<file path="config.mk">
export PLATFORM = asap7
export DESIGN_NAME = eeprom_config_loader
export DESIGN_NICKNAME = d
export VERILOG_FILES = /design/src/rtl/eeprom_config_loader.sv
export SDC_FILE = /design/constraint.sdc
export NUM_CORES = 1
export LEC_CHECK = 0
export BUFFER_PORTS_ARGS = -buffer_cell BUFx2_ASAP7_75t_R
export CAP_MARGIN = 10
export CORE_UTILIZATION = 60
export CORNER = TC
export DETAILED_ROUTE_END_ITERATION = 12
export PLACE_DENSITY = 0.87
export SLEW_MARGIN = 20
export SYNTH_ARGS = -nofsm -noshare
export SYNTH_HDL_FRONTEND = slang
export SYNTH_SLANG_ARGS = --single-unit
</file>
<file path="constraint.sdc">
# times in ps, capacitances in fF
create_clock -name CLK -period 770 [get_ports CLK]
set_clock_uncertainty 20 [all_clocks]
set_input_delay 38.5 -clock CLK [delete_from_list [all_inputs] [get_ports CLK]]
set_output_delay 38.5 -clock CLK [all_outputs]
set_load 0.5 [all_outputs]
</file>
<file path="src/rtl/eeprom_config_loader.sv">
// Boot-time sequencer: reads the board ID and config bytes from the I2C EEPROM byte-read engine,
// with per-byte timeout/retry, error reporting, periodic rescan of a blank EEPROM and manual reload.
module eeprom_config_loader #(
    parameter int          NUM_BYTES     = 4,
    parameter logic [10:0] BASE_ADDR     = 11'h000,
    parameter int          POWERUP_DELAY = 1_600_000,
    parameter int          TIMEOUT       = 160_000,
    parameter int          MAX_RETRIES   = 3,
    parameter int          RESCAN_PERIOD = 16_000_000,
    localparam int         IW            = (NUM_BYTES > 1) ? $clog2(NUM_BYTES) : 1
) (
    input  logic          CLK,
    input  logic          reset_n,
    input  logic          start,
    output logic [10:0]   eeprom_addr,
    output logic          eeprom_read,
    input  logic [7:0]    eeprom_data,
    input  logic          eeprom_data_ready,
    output logic          cfg_we,
    output logic [IW-1:0] cfg_index,
    output logic [7:0]    cfg_data,
    output logic [7:0]    ID,
    output logic          busy,
    output logic          done,
    output logic          error
);

    localparam int CNT_MAX_A = (POWERUP_DELAY > TIMEOUT) ? POWERUP_DELAY : TIMEOUT;
    localparam int CNT_MAX   = (CNT_MAX_A > RESCAN_PERIOD) ? CNT_MAX_A : RESCAN_PERIOD;
    localparam int CW        = $clog2(CNT_MAX + 1);
    localparam int RW        = (MAX_RETRIES > 0) ? $clog2(MAX_RETRIES + 1) : 1;

    localparam logic [CW-1:0] CNT_ONE   = CW'(1);
    localparam logic [CW-1:0] PU_LAST   = CW'(POWERUP_DELAY - 1);
    localparam logic [CW-1:0] TO_LAST   = CW'(TIMEOUT - 1);
    localparam logic [CW-1:0] RS_LAST   = CW'(RESCAN_PERIOD - 1);
    localparam logic [IW-1:0] IDX_ONE   = IW'(1);
    localparam logic [IW-1:0] IDX_LAST  = IW'(NUM_BYTES - 1);
    localparam logic [RW-1:0] RTY_ONE   = RW'(1);
    localparam logic [RW-1:0] RTY_MAX   = RW'(MAX_RETRIES);

    typedef enum logic [2:0] {
        ST_POWERUP,
        ST_ISSUE,
        ST_WAIT,
        ST_STORE,
        ST_CHECK,
        ST_RESCAN,
        ST_DONE,
        ST_ERROR
    } state_t;

    state_t        state_q, state_d;
    logic [CW-1:0] cnt_q, cnt_d;
    logic [IW-1:0] idx_q, idx_d;
    logic [RW-1:0] retry_q, retry_d;
    logic [7:0]    id_q, id_d;
    logic [IW-1:0] cfgIndex_q, cfgIndex_d;
    logic [7:0]    cfgData_q, cfgData_d;

    always_ff @(posedge CLK) begin
        if (!reset_n) begin
            state_q    <= ST_POWERUP;
            cnt_q      <= '0;
            idx_q      <= '0;
            retry_q    <= '0;
            id_q       <= '0;
            cfgIndex_q <= '0;
            cfgData_q  <= '0;
        end else begin
            state_q    <= state_d;
            cnt_q      <= cnt_d;
            idx_q      <= idx_d;
            retry_q    <= retry_d;
            id_q       <= id_d;
            cfgIndex_q <= cfgIndex_d;
            cfgData_q  <= cfgData_d;
        end
    end

    // The ISSUE cycle is timer tick 0 of an attempt, so read pulses of retries are TIMEOUT apart;
    // likewise the CHECK cycle is the first tick of a rescan period.
    always_comb begin
        state_d    = state_q;
        cnt_d      = cnt_q;
        idx_d      = idx_q;
        retry_d    = retry_q;
        id_d       = id_q;
        cfgIndex_d = cfgIndex_q;
        cfgData_d  = cfgData_q;

        case (state_q)
            ST_POWERUP: begin
                if (cnt_q >= PU_LAST) begin
                    state_d = ST_ISSUE;
                    cnt_d   = '0;
                    idx_d   = '0;
                    retry_d = '0;
                end else begin
                    cnt_d = cnt_q + CNT_ONE;
                end
            end

            ST_ISSUE: begin
                state_d = ST_WAIT;
                cnt_d   = CNT_ONE;
            end

            ST_WAIT: begin
                if (eeprom_data_ready) begin
                    state_d = ST_STORE;
                    cnt_d   = '0;
                    if (idx_q == '0) begin
                        id_d = eeprom_data;
                    end else begin
                        cfgIndex_d = idx_q;
                        cfgData_d  = eeprom_data;
                    end
                end else if (cnt_q >= TO_LAST) begin
                    cnt_d = '0;
                    if (retry_q < RTY_MAX) begin
                        state_d = ST_ISSUE;
                        retry_d = retry_q + RTY_ONE;
                    end else begin
                        state_d = ST_ERROR;
                    end
                end else begin
                    cnt_d = cnt_q + CNT_ONE;
                end
            end

            ST_STORE: begin
                cnt_d = '0;
                if (idx_q == IDX_LAST) begin
                    state_d = ST_CHECK;
                end else begin
                    state_d = ST_ISSUE;
                    idx_d   = idx_q + IDX_ONE;
                    retry_d = '0;
                end
            end

            ST_CHECK: begin
                if (id_q != 8'h00) begin
                    state_d = ST_DONE;
                    cnt_d   = '0;
                end else begin
                    state_d = ST_RESCAN;
                    cnt_d   = CNT_ONE;
                end
            end

            ST_RESCAN: begin
                if (cnt_q >= RS_LAST) begin
                    state_d = ST_ISSUE;
                    cnt_d   = '0;
                    idx_d   = '0;
                    retry_d = '0;
                end else begin
                    cnt_d = cnt_q + CNT_ONE;
                end
            end

            ST_DONE, ST_ERROR: begin
                cnt_d = '0;
                if (start) begin
                    state_d = ST_ISSUE;
                    idx_d   = '0;
                    retry_d = '0;
                end
            end

            default: begin
                state_d = ST_POWERUP;
                cnt_d   = '0;
            end
        endcase
    end

    assign eeprom_addr = BASE_ADDR + 11'(idx_q);
    assign eeprom_read = (state_q == ST_ISSUE);
    assign cfg_we      = (state_q == ST_STORE) && (idx_q != '0);
    assign cfg_index   = cfgIndex_q;
    assign cfg_data    = cfgData_q;
    assign ID          = id_q;
    assign done        = (state_q == ST_DONE);
    assign error       = (state_q == ST_ERROR);
    assign busy        = (state_q != ST_DONE) && (state_q != ST_ERROR);

endmodule

</file>
# Word-level counts from Yosys, hierarchy flattened
# Index checks and enable logic that the tools add are counted.
[totals]
register_bits = 49
input_bits = 12
output_inout_bits = 34
elab_cells = 73
[classes]
add_sub_neg = 3
n_lt_le_gt_ge = 4
n_eq_ne = 18
n_mux = 25
bitwise_logic = 1
n_reduce_logical = 15
[op_table]
columns = ["operator", "count"]
rows = [
  ["case mux 24 bit (6 select lines)", 1],
  ["two-way mux 24 bit", 4],
  ["adder 24 x 1 -> 24 bit, second input constant", 1],
  [">= comparator 24 x 18 -> 1 bit, second input constant", 1],
  [">= comparator 24 x 21 -> 1 bit, second input constant", 1],
  [">= comparator 24 bit, second input constant", 1],
  ["two-way mux 3 bit", 7],
  ["case mux 3 bit (7 select lines)", 1],
  ["two-way mux 2 bit", 9],
  ["!= test 2 bit, second input constant", 7],
  ["equality test 3 bit, second input constant", 4],
  ["case mux 2 bit (5 select lines)", 1],
  ["!= test 3 bit, second input constant", 3],
  ["case mux 2 bit (4 select lines)", 1],
  ["AND reduction 8 bit", 1],
  ["nonzero test 8 bit", 1],
  ["equality test 3 x 2 -> 1 bit, second input constant", 2],
  ["AND reduction 3 bit", 2],
  ["AND reduction 5 bit", 1],
  ["nonzero test 5 bit", 1],
  ["adder 2 x 1 -> 2 bit, second input constant", 2],
  ["AND reduction 4 bit", 1],
  ["nonzero test 4 bit", 1],
  ["equality test 3 x 1 -> 1 bit, second input constant", 1],
  ["other kinds (10)", 11],
]

# Longest topological paths before layout
# Gate-level depths: netlist of run 1.
[depth]
depth_word = 5
depth_mapped = 9
depth_no_buf = 6

# Worst setup path after synthesis of run 1
# Ideal clock, no wire load.
[synth_path]
path_type = "register to register"
startpoint = "reg cnt_q[0]"
endpoint = "reg cnt_q[21]"
setup_time_ps = 14.3
arrival_ps = 347.8
t_required_ps = 735.7
path_slack_ps = 387.9
path_stages_with_launch = 8
path_buffers = 1
period_less_slack_ps = 382.1
cell_sequence = "DFFHQNx1 OR4x2 OR4x1 BUFx3 OR4x1 OR3x1 XOR2x2 AND2x4"
[synth_via]
elab_chain_len = 4
elab_cells_between_ends = 9
classes_between = "1 x add/sub; 3 x order compare; 5 x mux"
[synth_lines]
columns = ["element", "line_no", "text"]
rows = [
  ["from (decl)", "54", "logic [CW-1:0] cnt_q, cnt_d;"],
  ["from (signal assigned)", "72", "cnt_q <= cnt_d;"],
  ["adder 24 x 1 -> 24 bit / >= comparator 24 x 18 -> 1 bit (equally long branches)", "--", ""],
  ["two-way mux 24 bit", "119", "end else if (cnt_q >= TO_LAST) begin"],
  ["two-way mux 24 bit", "110", "if (eeprom_data_ready) begin"],
  ["case mux 24 bit (6 select lines) (*)", "92", "case (state_q)"],
]
# Mark *: on every way between the ends. The rest lies on a longest branch, timed or not.
# A chain may end at the register's enable or synchronous reset.

# Worst setup path after layout of run 1
[layout_path]
startpoint = "reg cnt_q[0]"
endpoint = "reg cnt_q[12]"
# The elaborated chain is that of the path after synthesis.

==> results of run 1 <==
[cell type report]
cell class	count	area [um^2]	share of cell area, %
multi-input cells	189	19.2	46.0
flip-flops and latches	49	14.3	34.2
repair buffers	52	3.79	9.07
well taps	56	1.63	3.91
inverters	34	1.49	3.56
clock buffers	6	0.802	1.92
tie cells	9	0.394	0.942
clock inverters	2	0.175	0.419
[worst reg2reg max path: cells and delay by family, from the launching register on]
family           cells  stage delay [ps]
AO/OA/AOI/OAI        4              214
AND/OR/NAND/NOR      2              130
flip-flops           1               76
[kinds of logic after synthesis]
logic type	synth area share, %
AO/OA/AOI/OAI	16.6
XOR/XNOR	1.72
buffers and inverters	10.3
flip-flops	38.2
other	0.117
AND/OR/NAND/NOR	33.1
[worst paths after layout]
path / from / end / slack [ps]
max: cnt_q[0]$_SDFF_PN0_ / cnt_q[12]$_SDFF_PN0_ / 337
min: eeprom_data[6] / ID[6]$_SDFFE_PN0P_ / 3
max reg2reg: cnt_q[0]$_SDFF_PN0_ / cnt_q[12]$_SDFF_PN0_ / 337
min reg2reg: cnt_q[3]$_SDFF_PN0_ / cnt_q[3]$_SDFF_PN0_ / 46
[synthesized netlist by cell type (all sizes together)]
library cell,count
DFFHQN,49
INV,34
NAND2,34
AND3,30
BUF,29
OA211,23
OR3,16
OR2,11
AO21,10
OR4,10
AND2,9
NOR2,8
AND4,7
OA21,7
OAI21,6
AND5,4
XOR2,3
AO32,2
AOI21,2
OA31,2
AO222,1
NOR3,1
OAI22,1
OR5,1
TIELO,1
XNOR2,1
[where the power goes]
part	switching [uW]	internal, uW	total, uW
clock network	26.2	21.0	47.1
registers	0.514	75.0	75.6
logic	2.69	2.94	5.66
total	29.4	98.9	128
[per-layer routing]
layer	track usage [%]	vias to the layer above	wire, um
M6	0	0	0
M7	0	-	0
M1	-	1091	-
M5	2.41	0	21
M3	14.8	149	313
M4	2.27	28	43
M2	19.3	1445	258
[per-stage QoR]
step / utilization, % / area [um^2] / hold slack [ps] / total power [uW] / std cells
floorplan: - / 37.7 / 37.9 / 83.1 / 310
global placement: 67.0 / 39.7 / 46.2 / 83.3 / 373
detailed placement: 67.0 / 39.7 / 47.4 / 83.3 / 373
CTS: 69.8 / 41.3 / 0.672 / 128 / 390
global route: 70.6 / 41.8 / 0.261 / 131 / 397
finish: 70.6 / 41.8 / 2.52 / 128 / 397
[registers in the layout, summed over array words and instances, names as in the netlist]
| signal | cells |
|---|---|
| ID | 8 |
| cfg_data | 8 |
| cfg_index | 2 |
| cnt_q | 24 |
| idx_q | 2 |
| retry_q | 2 |
| state_q | 3 |
[what timing repair did]
| action | in CTS | in global routing |
|---|---|---|
| endpoints found under the hold margin | 17 | 12 |
| hold buffers | 9 | 7 |
| setup endpoints to repair | 0 | 0 |
==> flow_summary_export.csv, run 1 <==
group,metric,value,unit
final_layout,diodes,0,
timing,relSlewSlack,57.0,%
place,hpwlAfterDp,444,um
global_route,grt_pass1_vias,2428,
floorplanning,dieArea,97.9,um^2
floorplanning,core.rowCount,28,
timing,hold_violations,0,
final_layout,nets,352,
routing,first_pass_iters,4,
global_route,grt_pass1_wl,1060,um
critical_path,cp.depth,6,
critical_path,start_kind,"register",
timing,setup_violations,0,
min_path,min_path_cells,3,
floorplanning,ios,46,
critical_path,path_class,"register to register",
synth,syn_inst,302,
timing,maxSlewViolCount,0,
synth,ys_ff_latch,49,
clock_network,cts_buffers,5,
min_path,hold_class,"primary input to register",
routing,drt_wl_total,636,um
routing,via_per_inst,6.83,
critical_path,rr_worst_depth,6,
timing,fin_ws,337,ps
synth,yosysWarnings,1,
floorplanning,dieHeight,9.89,um
critical_path,max_stage_delay,76,ps
clock_network,clock_path_buffers,2,
critical_path,critPathArrivalTime,476,ps
outcome,status,"finished, final reports clean",
clock_network,clk_latency,60,ps
floorplanning,core_area,59.2,um^2
routing,drt_iter0_drc,73,
synth,avgSynthCellArea,0.124,um^2
critical_path,path_max_fanout,23,
critical_path,cp_slowest_cell,"DFFHQNx1",
global_route,grt_overflow,0,
final_layout,syn_to_final_growth,11.8,%
timing,setup-tns-final,0,ps
routing,routedWlPerCell,1.60,um
floorplanning,die_x,9.89,um
timing,max_clock_freq,2310,MHz
power_and_ir_drop,ir_drop,930,uV
global_route,grt_max_degree,30,
place,dpl_worst_slack,341,ps
routing,drc_errors,0,
clock_network,cts_root_buf,"BUFx2",
clock_network,clk_pin_slew_worst_paths,50,ps
synth,synth_area_leaders,"DFFHQNx1 38%, NAND2x1 8.0%, OA211x2 7.2%",
power_and_ir_drop,p_per_area,3070,nW/um^2
global_route,grt_util_all_layers,7.92,%
critical_path,crit_required,813,ps
place,globalplace.congestion,0.515,
clock_network,cts_setup_buffers,0,
timing,timing.final.crit_period,433,ps
synth,yosysSeqAreaShare,38.2,%
synth,synth_top_area_share,38.2,%
run,drv_cap,0,
timing,rsz0062_at_grt,"false",
routing,via_count,2713,
floorplanning,start_util,63.2,%
clock_network,cts-resized-gates,0,
synth,ys_types,31,
critical_path,path_cells,"OR4x2 > OR4x1 > AO21x1 > AO222x2 > OA21x2 > OA211x2",
synth,yosys.area.top_type,"DFFHQNx1",
critical_path,worst-path-buf-inv,0,
place,portBuffers,36,
final_layout,layout_common_cells,"57 x BUFx2, 49 x DFFHQNx1, 34 x INVx1, 34 x NAND2x1, 23 x OA211x2",
routing,postRouteAntennaNets,0,
clock_network,cts.sinks,49,
clock_network,htree_levels,2,
timing,min_period_over_period,56.2,%
power_and_ir_drop,p_leak,0.0421,uW
timing,tightest_slew,138,ps
final_layout,drive_above_1_share,39.0,%
final_layout,fillers,318,
synth,syn-cell-area,37.4,um^2
critical_path,critPathTopFamily,"compound AO/OA/AOI/OAI gates",
final_layout,final_common_cell,"BUFx2",
critical_path,end_kind,"register",
clock_network,cts_tree,"built",
No activity file was read; power rests on OpenSTA's default activity.
==> run 2: changes to the inputs <==
- CORE_UTILIZATION: 60 -> 57
- PLACE_DENSITY: 0.87 -> 0.83
- clock period: 770 -> 440 ps (I/O delays scaled with it)
==> flow_summary_export.csv, run 2 (same netlist as run 1, synthesis figures left out) <==
group,metric,value,unit
power_and_ir_drop,p_int,154,uW
routing,via_count,2763,
floorplanning,core_area,63.0,um^2
global_route,grt_pass1_wl,1080,um
timing,min_period_over_period,95.1,%
final_layout,top_register,"cnt_q",
final_layout,ff_latch_area,14.3,um^2
power_and_ir_drop,swShare,26.0,%
final_layout,finalNonFillerCells,419,
clock_network,cts_root_buf,"BUFx2",
power_and_ir_drop,p_comb_share,5.5,%
floorplanning,start_util,59.4,%
final_layout,final_common_cell,"BUFx2",
final_layout,diodes,0,
routing,routedWlPerCell,1.53,um
critical_path,path_cells,"OR4x2 > OR4x1 > AO21x1 > AO222x2 > OA21x2 > OA211x2",
final_layout,layout_common_cells,"74 x BUFx2, 49 x DFFHQNx1, 34 x INVx1, 34 x NAND2x1, 23 x OA211x2",
routing,drt_iter0_drc,122,
timing,timing.final.crit_period,418,ps
critical_path,critPathTopFamily,"compound AO/OA/AOI/OAI gates",
critical_path,r2r_end,"cnt_q[12]$_SDFF_PN0_",
clock_network,clk_latency,61,ps
final_layout,drive_above_1_share,42.4,%
critical_path,path_max_fanout,23,
power_and_ir_drop,power.share.clock,30.9,%
global_route,grt_pass1_vias,2525,
clock_network,clk_pin_slew_worst_paths,54,ps
clock_network,cts_buffers,5,
final_layout,fillers,335,
routing,drt_wl_total,642,um
timing,maxSlewViolCount,0,
power_and_ir_drop,p_per_area,4810,nW/um^2
critical_path,critPathArrivalTime,460,ps
clock_network,cts.sinks,49,
critical_path,r2r_slack,22,ps
critical_path,cp_slowest_cell,"DFFHQNx1",
power_and_ir_drop,finalPower,208,uW
floorplanning,core.rowCount,29,
routing,via_per_inst,6.59,
critical_path,end_kind,"register",
outcome,status,"finished, final reports clean",
final_layout,syn_to_final_growth,15.7,%
min_path,min-delay-start,"eeprom_data[5]",
timing,max_clock_freq,2390,MHz
timing,hold_violations,0,
timing,tightest_slew,135,ps
min_path,min_path_cells,4,
routing,wl_m2,260,um
final_layout,largest_register_ffs,24,
clock_network,cts_setup_buffers,0,
floorplanning,dieHeight,10.1,um
final_layout,multi_input_area,19.2,um^2
routing,postRouteAntennaNets,0,
clock_network,htree_levels,2,
routing,first_pass_iters,4,
floorplanning,die_x,10.1,um
critical_path,max_stage_delay,78,ps
final_layout,nets,372,
timing,setup-tns-final,0,ps
power_and_ir_drop,p_leak,0.0437,uW
routing,drc_errors,0,
global_route,grt_util_all_layers,7.80,%
timing,setup_violations,0,
critical_path,rr_worst_depth,6,
power_and_ir_drop,ir_drop,1630,uV
clock_network,cts_tree,"built",
floorplanning,ios,46,
timing,relSlewSlack,57.9,%
global_route,grt_overflow,0,
run,drv_cap,0,
critical_path,crit_required,482,ps
timing,rsz0062_at_grt,"false",
min_path,hold-path-endpoint,"cfg_data[5]$_SDFFE_PN0P_",
clock_network,cts-resized-gates,0,
routing,m3_length,305,um
place,globalplace.congestion,0.563,
critical_path,worst-path-buf-inv,0,
critical_path,start_kind,"register",
clock_network,holdBufCountCts,30,
place,placedCellCount,378,
global_route,grt_max_degree,30,
place,hpwlAfterDp,441,um
critical_path,rr_startpoint,"cnt_q[0]$_SDFF_PN0_",
place,portBuffers,36,
min_path,hold_class,"primary input to register",
power_and_ir_drop,seq_power_share,63.6,%
critical_path,path_class,"register to register",
power_and_ir_drop,p_switching,54.0,uW
routing,dr_wl_m4,59,um
clock_network,clock_path_buffers,2,
floorplanning,dieArea,102,um^2
## run 2: through the flow
step                worst slack, ps  instance area [um^2]  hold WS, ps  utilization, %
global placement               39.9                  40.0         39.1            63.5
floorplan                      57.9                  37.7         21.4               -
global route                   14.8                  43.3        0.476            68.7
finish                         21.8                  43.3         2.74            68.7
CTS                            28.0                  43.0        0.121            68.3
detailed placement             34.2                  40.0         39.1            63.5
## run 2: layout make-up
cell class,instances,area share [%]
timing repair buffer,72,12.2
inverter,34,3.44
tie,9,0.910
multi-input combinational,189,44.5
clock buffer,5,0.843
sequential,49,33.0
tap,58,3.91
clock inverter,3,1.18
## run 2: per-layer routing
metal | vias to the layer above | GRT usage (%) | share of wire [%]
M1 | 1131 | - | -
M2 | 1440 | 18.9 | 40
M3 | 166 | 14.9 | 48
M4 | 26 | 2.35 | 9.2
M5 | 0 | 1.90 | 2.6
M6 | 0 | 0 | 0
M7 | - | 0 | 0
## run 2: worst max path at each step
stage                             start                    to  slack (ps)  depth (start not counted)
global placement    cnt_q[0]$_SDFF_PN0_  cnt_q[12]$_SDFF_PN0_          40                          6
CTS                 cnt_q[0]$_SDFF_PN0_  cnt_q[12]$_SDFF_PN0_          28                          6
global route        cnt_q[0]$_SDFF_PN0_  cnt_q[12]$_SDFF_PN0_          15                          6
finish              cnt_q[0]$_SDFF_PN0_  cnt_q[12]$_SDFF_PN0_          22                          6
detailed placement  cnt_q[0]$_SDFF_PN0_  cnt_q[12]$_SDFF_PN0_          34                          6
floorplan           cnt_q[0]$_SDFF_PN0_  cnt_q[21]$_SDFF_PN0_          58                          7
## run 2: worst register-to-register path: stages (launching register included)
cell and delay (ps):
DFFHQNx1 78, OR4x2 62, OR4x1 50, AO21x1 26, AO222x2 58, OA21x2 60, OA211x2 64
## run 2: power groups by stage
stage | Clock (uW) | Sequential, uW | Combinational, uW
after floorplan | 0 | 138 | 7.09
after global placement | 0 | 138 | 7.37
after detailed placement | 0 | 138 | 7.34
after CTS | 64.8 | 132 | 10.9
after global routing | 68.4 | 132 | 12.1
final | 64.2 | 132 | 11.5
